### config.mk
export PLATFORM = asap7
export DESIGN_NAME = addsub_pipe
export DESIGN_NICKNAME = d
export VERILOG_FILES = /design/src/rtl/addsub_pipe.sv
export SDC_FILE = /design/constraint.sdc
export NUM_CORES = 1
export LEC_CHECK = 0
export ABC_AREA = 1
export BUFFER_PORTS_ARGS = -buffer_cell BUFx2_ASAP7_75t_R
export CORE_MARGIN = 1.5
export CORE_UTILIZATION = 57
export CORNER = TC
export CTS_CLUSTER_DIAMETER = 15
export CTS_CLUSTER_SIZE = 14
export DETAILED_ROUTE_END_ITERATION = 8
export PLACE_DENSITY = 0.81
export SYNTH_ARGS = -nofsm -noshare
export SYNTH_HDL_FRONTEND = slang
export SYNTH_SLANG_ARGS = --single-unit
### constraint.sdc
# times in ps, capacitances in fF
create_clock -name clk -period 401 [get_ports clk]
set_clock_uncertainty 20 [all_clocks]
set_input_delay 20.05 -clock clk [delete_from_list [all_inputs] [get_ports clk]]
set_output_delay 20.05 -clock clk [all_outputs]
set_load 3 [all_outputs]
### src/rtl/addsub_pipe.sv
// Signed add/sub/accumulate unit with a two-slice valid/ready pipeline.
// Optional saturation, per-result overflow and a sticky overflow flag.
module addsub_pipe #(
    parameter int WIDTH = 4
) (
    input  logic             clk,
    input  logic             rst_n,
    input  logic             en,
    input  logic             in_valid,
    output logic             in_ready,
    input  logic [1:0]       op,
    input  logic             sat,
    input  logic [WIDTH-1:0] Rd1,
    input  logic [WIDTH-1:0] Rd2,
    output logic             out_valid,
    input  logic             out_ready,
    output logic [WIDTH-1:0] result,
    output logic             overflow,
    output logic             ovf_sticky,
    input  logic             clr_sticky
);

    localparam int M = WIDTH - 1;

    typedef enum logic [1:0] {
        OP_ADD = 2'b00,
        OP_SUB = 2'b01,
        OP_ACC = 2'b10,
        OP_CLR = 2'b11
    } op_e;

    op_e              op_sel;
    logic [WIDTH-1:0] acc_q, acc_d;
    logic [WIDTH-1:0] b_sel, sum, diff, clamp;
    logic [WIDTH-1:0] res_d;
    logic             ovf_d, ovf_add, ovf_sub;
    logic             s1_valid_q, s1_ovf_q;
    logic [WIDTH-1:0] s1_res_q;
    logic             s2_valid_q, s2_ovf_q;
    logic [WIDTH-1:0] s2_res_q;
    logic             sticky_q;
    logic             s2_load, accept;

    assign op_sel = op_e'(op);

    // ACC adds Rd1 to the accumulator; everything else uses Rd2
    assign b_sel   = (op_sel == OP_ACC) ? acc_q : Rd2;
    assign sum     = Rd1 + b_sel;
    assign diff    = Rd1 - Rd2;
    assign ovf_add = (Rd1[M] == b_sel[M]) && (sum[M] != Rd1[M]);
    assign ovf_sub = (Rd1[M] != Rd2[M]) && (diff[M] != Rd1[M]);
    // Overflow direction always follows the sign of Rd1
    assign clamp   = Rd1[M] ? {1'b1, {M{1'b0}}} : {1'b0, {M{1'b1}}};

    always_comb begin
        res_d = '0;
        ovf_d = 1'b0;
        acc_d = acc_q;
        unique case (op_sel)
            OP_ADD, OP_ACC: begin
                ovf_d = ovf_add;
                res_d = (ovf_add && sat) ? clamp : sum;
            end
            OP_SUB: begin
                ovf_d = ovf_sub;
                res_d = (ovf_sub && sat) ? clamp : diff;
            end
            OP_CLR: begin
                ovf_d = 1'b0;
                res_d = '0;
            end
        endcase
        if (!en) begin
            res_d = '0;
            ovf_d = 1'b0;
        end else if (op_sel == OP_ACC || op_sel == OP_CLR) begin
            acc_d = res_d;
        end
    end

    assign s2_load  = !s2_valid_q || out_ready;
    assign in_ready = !s1_valid_q || s2_load;
    assign accept   = in_valid && in_ready;

    always_ff @(posedge clk or negedge rst_n) begin
        if (!rst_n) begin
            s1_valid_q <= 1'b0;
            s1_res_q   <= '0;
            s1_ovf_q   <= 1'b0;
            s2_valid_q <= 1'b0;
            s2_res_q   <= '0;
            s2_ovf_q   <= 1'b0;
            acc_q      <= '0;
            sticky_q   <= 1'b0;
        end else begin
            if (in_ready) begin
                s1_valid_q <= accept;
                if (accept) begin
                    s1_res_q <= res_d;
                    s1_ovf_q <= ovf_d;
                end
            end
            if (s2_load) begin
                s2_valid_q <= s1_valid_q;
                if (s1_valid_q) begin
                    s2_res_q <= s1_res_q;
                    s2_ovf_q <= s1_ovf_q;
                end
            end
            if (accept) begin
                acc_q <= acc_d;
            end
            // A delivered overflow beats a simultaneous clear
            if (s2_valid_q && out_ready && s2_ovf_q) begin
                sticky_q <= 1'b1;
            end else if (clr_sticky) begin
                sticky_q <= 1'b0;
            end
        end
    end

    assign out_valid  = s2_valid_q;
    assign result     = s2_res_q;
    assign overflow   = s2_ovf_q;
    assign ovf_sticky = sticky_q;

endmodule

==> impl_metrics.ini, run 1 <==
[yosys]
synth-seq-cells = 17
synthTopCellsByArea = DFFASRHQNx1 31%, AOI21x1 11%, OAI21x1 11%
yosysWarnings = 1
ys.flop_type = DFFASRHQNx1
synth_top_cell_by_area = DFFASRHQNx1
synth_cells = 168
avgSynthCellArea_um2 = 0.124
ys_async_sr_fraction_pct = 100
synthDistinctLibCells = 25
syn-cell-area_um2 = 20.8
synth_top_area_share_pct = 31.0
yosysSeqAreaShare_pct = 31.0

[route]
routed_via_density = 6.08
post_drt_wl_per_cell_um = 1.52
vias = 1588
dr.pass1.iters = 2
routed_wl_um = 397
drc_errors = 0
drt_iter0_drc = 23
ant_nets = 0

[cells_and_area]
layout-drive-gt1-share_pct = 24.7
final_cells = 261
fill_cells = 173
antennaDiodeCount = 0
fin_nets = 240
seq_area_um2 = 6.44
area_growth_pct = 20.9
multi_input_area_um2 = 12.2

[power_and_ir_drop]
totalPowerFinal_mw = 0.153
vdd_ir_drop_max_mv = 1.50
p_leak_nw = 15.6
power.density_mw_per_mm2 = 6100

[critical_path]
end_kind = register
crit_path_start_kind = primary input
critical_path_arrival_ps = 345
cpPeakStageDelay_ps = 36
cp.required_ps = 406
cp_max_fo = 4
crit_type = in -> reg
crit_slowest_cell = FAx1
r2r_cells = 10
timing.rr.start = acc_q[2]
crit_chain = BUFx2 > INVx1 > NAND2x1 > FAx1 > FAx1 > NAND2x1 > AND2x2 > INVx1 > OA21x2 > NAND2x1 > INVx1 > AOI21x1 > INVx1 > NOR2x1 > AOI21x1 > AOI21x1
worst_path_most_repeated_cell = INVx1
startpoint = Rd1[0]

[clock_network]
tritoncts = done
cts_root_buf = BUFx2
clk_pin_slew_ps = 28
cts_num_sinks = 17
clkLatencyLatePin_ps = 45
cts-buffers-inserted = 3
clockBufferDepth = 2
htreeDepth = 1
postCtsResizedCells = 0

[sta]
fmax_mhz = 2940
rsz0062_at_grt = false
holdWs_ps = 3.11
finalWorstSetupSlack_ps = 61.1
period_needed_ps = 340
setup_tns_ps = 0
relSlewSlack_pct = 71.6
finalCritPeriodShare_pct = 84.8
setup_violations = 0
final_max_slew_viol_count = 0
worstMarginPinSlew_ps = 90.9
final-hold-violation-count = 0

[placement]
dpl.hpwl_um = 320
gp_congestion = 0.495
io_buffer_count = 24
numPlacedInstances = 246
place_ws_ps = 9.79

[floorplanning]
placementRows = 21
initial_core_util_pct = 61.1
die_area_um2 = 81.6
core_area_um2 = 34.0
dieHeight_um = 9.04
die-width_um = 9.04
ios = 25

[min_path]
worstHoldPathCells = 4
holdCritStartpoint = in_valid
hold_path_class = in -> reg

[global_route]
grt.total_usage_pct = 6.59
overflow = 0
grt_pass1_wl_um = 691
grt_start_max_net_pins = 18
grt_pass1_vias = 1496

[run_status]
status = finished, final reports clean

[flow_run]
maxCapViolations = 0
power breakdown:
| group | total, mW | internal (mW) | switching, mW |
|---|---|---|---|
| Combinational | 0.0725 | 0.0288 | 0.0437 |
| Sequential | 0.0554 | 0.0498 | 0.00555 |
| Clock | 0.0251 | 0.0102 | 0.0150 |
path summary, 6_finish.rpt:
kind	to	slack (ps)
setup / recovery	acc_q[0]	61
hold / removal	s1_res_q[3]	3
setup reg to reg	s1_res_q[2]	83
hold reg to reg	result[1]	48
max in group asynchronous	s1_res_q[3]	333
min in group asynchronous	ovf_sticky	5
cell usage after synthesis (2+ instances only):
cell type / count
AND3x1: 2
AO21x1: 14
AND2x2: 4
OR3x1: 2
NAND2x1: 12
NOR2x1: 20
XOR2x2: 2
OA21x2: 3
FAx1: 3
DFFASRHQNx1: 17
BUFx2: 2
NOR3x1: 3
AOI21x1: 19
OAI21x1: 19
BUFx6f: 2
INVx1: 32
NAND3x1: 4
routing by layer:
| metal | GRT usage [%] | wire, um | up-vias |
|---|---|---|---|
| M2 | 15.1 | 146 | 861 |
| M4 | 2.07 | 39 | 19 |
| M1 | - | - | 614 |
| M7 | 0 | 0 | - |
| M6 | 0 | 0 | 0 |
| M3 | 13.2 | 198 | 94 |
| M5 | 1.66 | 12 | 0 |
cells in the final DEF (no fill, tap or decap), drive strengths merged, types with 2 or more instances in the layout:
cell type | Yosys | layout
BUF | 4 | 39
XOR2 | 2 | 2
DFFASRHQN | 17 | 17
OAI21 | 19 | 19
NAND2 | 12 | 12
AOI21 | 19 | 19
OR3 | 2 | 2
AND3 | 2 | 2
NAND3 | 4 | 4
AND2 | 5 | 5
OA21 | 3 | 3
FA | 3 | 3
AO21 | 14 | 14
TIEHI | 1 | 17
INV | 34 | 34
NOR2 | 20 | 20
NOR3 | 3 | 3
worst max-delay path, delay by kind of cell:
kind / cells / cell delay [ps]
simple gates: 5 / 106
buf+inv: 5 / 82
compound gates: 4 / 68
fa+ha+maj: 2 / 66
logic make-up after synthesis:
kind of cell    Yosys count  share of synthesized area, %
fa+ha+maj                 3                          2.95
other cells               1                         0.211
xor+xnor                  3                          2.32
compound gates           57                          30.0
flops                    17                          31.0
simple gates             49                          23.4
buf+inv                  38                          10.1
metrics by stage:
| stage | util [%] | instance area (um^2) |
|---|---|---|
| 5_1_grt | 73.8 | 25.1 |
| 4_1_cts | 73.8 | 25.1 |
| 6_report | 73.8 | 25.1 |
| 2_1_floorplan | - | 21.5 |
| 3_5_place_dp | 70.6 | 24.0 |
| 3_3_place_gp | 70.6 | 24.0 |
state kept, by name, summed over array words and instances (netlist names):
register,cells
s1_ovf_q,1
overflow,1
out_valid,1
s1_valid_q,1
ovf_sticky,1
acc_q,4
s1_res_q,4
result,4
cell type report:
cell class / instances / area share [%]
repair buffers: 35 / 10.2
inverters: 34 / 6.62
clock buffers: 4 / 1.16
tie cells: 17 / 2.96
multi-input cells: 112 / 48.5
flip-flops and latches: 17 / 25.7
well taps: 42 / 4.88
timing repair:
| action | in CTS | in global routing |
|---|---|---|
| hold buffers | 11 | 0 |
| setup buffers | 0 | 0 |
| setup endpoints to repair | 0 | 0 |
| hold endpoints to repair | 25 | 0 |
No activity file was read; power rests on OpenSTA's default activity.
==> run 2, diff against run 1 <==
--- a/config.mk
+++ b/config.mk
@@ -5,10 +5,10 @@
 export SDC_FILE = /design/constraint.sdc
 export NUM_CORES = 1
 export LEC_CHECK = 0
-export ABC_AREA = 1
+export ABC_AREA = 0
 export BUFFER_PORTS_ARGS = -buffer_cell BUFx2_ASAP7_75t_R
 export CORE_MARGIN = 1.5
-export CORE_UTILIZATION = 57
+export CORE_UTILIZATION = 56
 export CORNER = TC
 export CTS_CLUSTER_DIAMETER = 15
 export CTS_CLUSTER_SIZE = 14
==> constraint.sdc (replaced) <==
# times in ps, capacitances in fF
create_clock -name clk -period 350 [get_ports clk]
set_clock_uncertainty 20 [all_clocks]
set_input_delay 17.5 -clock clk [delete_from_list [all_inputs] [get_ports clk]]
set_output_delay 17.5 -clock clk [all_outputs]
set_load 3 [all_outputs]
==> run 2 against run 1 <==
Utilization grew 3.2 points; design area shrank 5.1%; hold slack lost 1.6 ps; die area shrank 5.8%; register-to-register slack lost 71 ps; first-iteration DRC count is the same; sequential share of layout area grew 1.4 points; wire length shrank 12%; critical endpoint is now s1_res_q[2]; highest routed layer unchanged.
==> impl_metrics.ini, run 2 <==
[run_status]
status = finished, final reports clean

[route]
dr_wl_m3_um = 193
dr.pass1.iters = 4
m2_length_um = 126
wl_m4_um = 21
routed_via_density = 5.98
ant_nets = 0
post_drt_wl_per_cell_um = 1.45
routed_wl_um = 351
drt_iter0_drc = 23
drc_errors = 0
vias = 1448

[yosys]
yosysMostFrequentCell = INVx1
synth-seq-cells = 17
synth_top_area_share_pct = 34.6
synthDistinctLibCells = 31
synthTopCellsByArea = DFFASRHQNx1 35%, OA21x2 6.6%, INVx1 5.6%
ys_async_sr_fraction_pct = 100
synth_top_cells_by_count = 24 x INVx1, 17 x DFFASRHQNx1, 12 x OA21x2
yosysWarnings = 1
synth_cells = 143
avgSynthCellArea_um2 = 0.130
ys.flop_type = DFFASRHQNx1
synth_top_cell_by_area = DFFASRHQNx1
yosysSeqAreaShare_pct = 34.6
syn-cell-area_um2 = 18.6

[power_and_ir_drop]
vdd_ir_drop_max_mv = 5.76
p_leak_nw = 15.2
power.density_mw_per_mm2 = 8060

[clock_network]
clkLatencyLatePin_ps = 44
tritoncts = done
cts_root_buf = BUFx2
cts-buffers-inserted = 3
postCtsResizedCells = 0
clockBufferDepth = 2
clk_pin_slew_ps = 31
cts_num_sinks = 17
htreeDepth = 1

[placement]
io_buffer_count = 24
dpl.hpwl_um = 299
gp_congestion = 0.505

[global_route]
grt_pass1_vias = 1399
grt.total_usage_pct = 5.69
grt_pass1_wl_um = 592
overflow = 0
grt_start_max_net_pins = 18

[cells_and_area]
layout_commonest_cell = BUFx2
seq_area_um2 = 6.44
multi_input_area_um2 = 10.7
final_cell_mix = 40 x BUFx2, 24 x INVx1, 17 x DFFASRHQNx1, 17 x TIEHIx1, 12 x OA21x2
antennaDiodeCount = 0
layout-drive-gt1-share_pct = 39.6
fin_nets = 223
fill_cells = 170
area_growth_pct = 27.9

[floorplanning]
core_area_um2 = 30.9
dieHeight_um = 8.77
initial_core_util_pct = 60.3
die_area_um2 = 76.9
placementRows = 20
die-width_um = 8.77
ios = 25

[critical_path]
reg2reg_slack_ps = 13
r2r-end = s1_res_q[2]
critical_path_arrival_ps = 345
startpoint = acc_q[1]
timing.rr.start = acc_q[1]
cp_max_fo = 3
crit_type = reg -> reg
cp.required_ps = 358
crit_path_start_kind = register
end_kind = register
r2r_cells = 9

[sta]
period_needed_ps = 337
relSlewSlack_pct = 76.2
worstMarginPinSlew_ps = 76.3
final-hold-violation-count = 0
final_max_slew_viol_count = 0
holdWs_ps = 1.47
setup_violations = 0
finalCritPeriodShare_pct = 96.4
fmax_mhz = 2960
setup_tns_ps = 0
rsz0062_at_grt = false

[min_path]
hold_path_class = in -> async

[flow_run]
maxCapViolations = 0
## run 2: changes by cell type after synthesis, moves of 6 or more
cell and change:
AOI21x1 -15, NOR2x1 -12, INVx1 -8, OA21x2 +9, OR3x1 +6, OAI21x1 -17
## run 2: through the flow
stage	setup WS [ps]	area (um^2)	util, %	power (mW)	instances
floorplan	9.88	19.3	-	0.133	159
CTS	12.6	23.8	77.1	0.192	242
detailed placement	9.63	22.5	72.6	0.152	225
finish	12.5	23.8	77.1	0.192	242
global placement	11.9	22.5	72.6	0.151	225
global route	3.99	23.8	77.1	0.198	242
## run 2: cell families after synthesis
| group | count (synthesis) | share of synthesized area, % |
|---|---|---|
| simple gates | 43 | 21.0 |
| fa+ha+maj | 3 | 3.29 |
| other cells | 1 | 0.235 |
| xor+xnor | 6 | 5.16 |
| buf+inv | 29 | 7.75 |
| flops | 17 | 34.6 |
| compound gates | 44 | 27.9 |
## run 2: area by class of cell
class | count | share of cell area, %
multi-input cells | 96 | 44.9
flip-flops and latches | 17 | 27.1
repair buffers | 42 | 13.2
inverters | 26 | 5.08
well taps | 40 | 4.90
tie cells | 17 | 3.12
clock buffers | 4 | 1.77
## run 2: worst max path at each step
stage | slack [ps] | end
after CTS | 13 | s1_res_q[2]
after global placement | 12 | s1_res_q[2]
final | 13 | s1_res_q[2]
after global routing | 4 | s1_res_q[2]
after detailed placement | 10 | s1_res_q[1]
after floorplan | 10 | s1_res_q[2]
## run 2: power by group
group	leakage (nW)	switching [mW]	internal, mW
logic	11.8	0.0448	0.0412
registers	2.93	0.00564	0.0617
clock network	0.512	0.0179	0.0208
## run 2: worst max-delay path, stage by stage (launching register included)
cell and delay (ps):
DFFASRHQNx1 62, INVx1 18, AND3x1 35, NOR2x1 19, FAx1 24, XOR2x2 28
XNOR2x2 35, OA21x2 23, OA211x2 40, OAI22x1 16
## run 2: what timing repair did
action                    in CTS  in global routing
hold buffers                  13                  0
hold endpoints to repair      26                  0
setup buffers                  0                  0
## run 2: layer usage
layer,vias up,track usage [%],part of all wire [%]
M3,66,13.3,55
M4,8,1.01,6.0
M2,790,11.1,36
M5,0,1.91,2.6
M1,584,-,-
M7,-,0,0
M6,0,0,0
==> run 3, diff against run 2 <==
==> constraint.sdc (replaced) <==
# times in ps, capacitances in fF
create_clock -name clk -period 340 [get_ports clk]
set_clock_uncertainty 20 [all_clocks]
set_input_delay 17 -clock clk [delete_from_list [all_inputs] [get_ports clk]]
set_output_delay 17 -clock clk [all_outputs]
set_load 3 [all_outputs]
==> run 3 against run 2 <==
Hold slack worse by 0.84 ps; clock power is 24% lower; fmax is 0.61% higher; register-to-register slack worse by 8 ps; combinational power is 4.5% higher; global-route usage is 0.12 points higher; critical path type unchanged; die area stayed put; highest routed layer unchanged.
==> impl_metrics.ini, run 3 (synthesized netlist as in run 2, its figures left out) <==
[sta]
worstMarginPinSlew_ps = 76.8
finalCritPeriodShare_pct = 98.7
rsz0062_at_grt = true
relSlewSlack_pct = 76.0
final-hold-violation-count = 0
setup_tns_ps = 0
final_max_slew_viol_count = 0
period_needed_ps = 335
fmax_mhz = 2980
holdWs_ps = 0.627
setup_violations = 0

[route]
post_drt_wl_per_cell_um = 1.46
drt_iter0_drc = 24
drc_errors = 0
dr.pass1.iters = 2
routed_via_density = 6.05
vias = 1476
routed_wl_um = 357
ant_nets = 0

[critical_path]
cp_max_fo = 3
cp_num_cells = 9
crit_type = reg -> reg
crit_slowest_cell = DFFASRHQNx1
r2r-end = s1_res_q[2]
reg2reg_slack_ps = 5
crit_chain = INVx2 > AND4x2 > NOR2x1 > FAx1 > XOR2x2 > XNOR2x2 > OA21x2 > OA211x2 > OAI22x1
end_kind = register
cpPeakStageDelay_ps = 65
critical_path_buf_inv_count = 1
crit_path_start_kind = register
critPathTopFamily = compound AO/OA/AOI/OAI gates
timing.rr.start = acc_q[0]
r2r_cells = 9
cp.required_ps = 347
critical_path_arrival_ps = 342

[floorplanning]
core_area_um2 = 30.9
dieHeight_um = 8.77
ios = 25
placementRows = 20
die_area_um2 = 76.9
initial_core_util_pct = 60.3
die-width_um = 8.77

[global_route]
grt_start_max_net_pins = 18
grt_pass1_vias = 1429
overflow = 0
grt_pass1_wl_um = 601
grt.total_usage_pct = 5.81

[cells_and_area]
layout-drive-gt1-share_pct = 41.2
final_cell_mix = 40 x BUFx2, 23 x INVx1, 17 x DFFASRHQNx1, 17 x TIEHIx1, 12 x OA21x2
antennaDiodeCount = 0
layout_commonest_cell = BUFx2
stdcell_area_um2 = 24.0
fin_nets = 225
area_growth_pct = 28.6

[clock_network]
post-cts-setup-buffers = 0
clk_pin_slew_ps = 28
cts_root_buf = BUFx2
htreeDepth = 1
tritoncts = done
clockBufferDepth = 2
cts-buffers-inserted = 3
cts_num_sinks = 17
clkLatencyLatePin_ps = 44

[min_path]
worstHoldPathCells = 4
holdCritStartpoint = out_ready
hold_path_class = in -> reg
holdPathEnd = s1_valid_q

[power_and_ir_drop]
seqPwrFrac_pct = 36.8
p_comb_share_pct = 47.6
vdd_ir_drop_max_mv = 5.11
clkPwrFrac_pct = 15.6
power.density_mw_per_mm2 = 7870
intPower_mw = 0.119
switching_share_pct = 37.0
p_sw_mw = 0.0698
p_leak_nw = 15.4

[placement]
gp_congestion = 0.522
io_buffer_count = 24
dpl_cell_area_um2 = 22.8
dpl.hpwl_um = 300

[flow_run]
maxCapViolations = 0

[run_status]
status = finished, final reports clean
-- run 3: cell types whose count changed in the layout (fill, tap and decap cells not counted) --
| cell | previous run | this run |
|---|---|---|
| BUFx3 | 5 | 7 |
| BUFx6f | 0 | 1 |
| AND3x1 | 6 | 5 |
| BUFx10 | 1 | 0 |
| AND3x2 | 0 | 1 |
| INVx1 | 24 | 23 |
| INVx2 | 1 | 2 |
-- run 3: repair_timing --
item                                    4_1_cts  5_1_grt
hold buffers                                 12        0
pin swaps                                     1        1
endpoints found under the setup margin        1        1
endpoints found under the hold margin        26        0
resized for setup                             0        1
-- run 3: through the flow --
stage | setup WS [ps] | power, mW | instances | utilization (%)
final | 4.58 | 0.189 | 244 | 77.5
after global routing | -1.75 | 0.195 | 244 | 77.5
after CTS | 1.78 | 0.189 | 244 | 77.5
after detailed placement | -2.87 | 0.158 | 228 | 73.7
after global placement | 0.402 | 0.157 | 228 | 73.7
after floorplan | 1.41 | 0.137 | 159 | -
-- run 3: final cells by class --
class,count,area (um^2)
Multi-Input combinational cell,96,10.7
Fill cell,155,6.94
Inverter,26,1.22
Timing Repair Buffer,44,3.38
Sequential cell,17,6.44
Clock buffer,4,0.292
Tap cell,40,1.17
Tie cell,17,0.744
-- run 3: how the worst max path moves through the flow --
stage / from / to
CTS: acc_q[0] / s1_res_q[2]
global route: acc_q[0] / s1_res_q[2]
global placement: acc_q[0] / s1_res_q[2]
finish: acc_q[0] / s1_res_q[2]
floorplan: acc_q[0] / s1_res_q[2]
detailed placement: acc_q[0] / s1_res_q[2]
-- run 3: tightest hold or removal path: cells and delay by family --
family,cells,cell delay [ps]
buffers and inverters,2,31
AND/OR/NAND/NOR,2,33
-- run 3: power by group through the flow --
stage                     Clock, mW  Combinational [mW]  Sequential [mW]
after floorplan                   0              0.0665           0.0702
after global placement            0              0.0862           0.0708
after detailed placement          0              0.0871           0.0711
after CTS                    0.0295              0.0899           0.0696
after global routing         0.0309              0.0940           0.0701
final                        0.0294              0.0898           0.0695
-- run 3: metal layers --
layer	share of wire (%)	wire [um]	up-vias	track usage (%)
M7	0	0	-	0
M6	0	0	0	0
M5	3.1	11	0	1.97
M4	6.4	23	12	1.12
M3	54	192	74	13.4
M2	36	129	802	11.4
M1	-	-	588	-
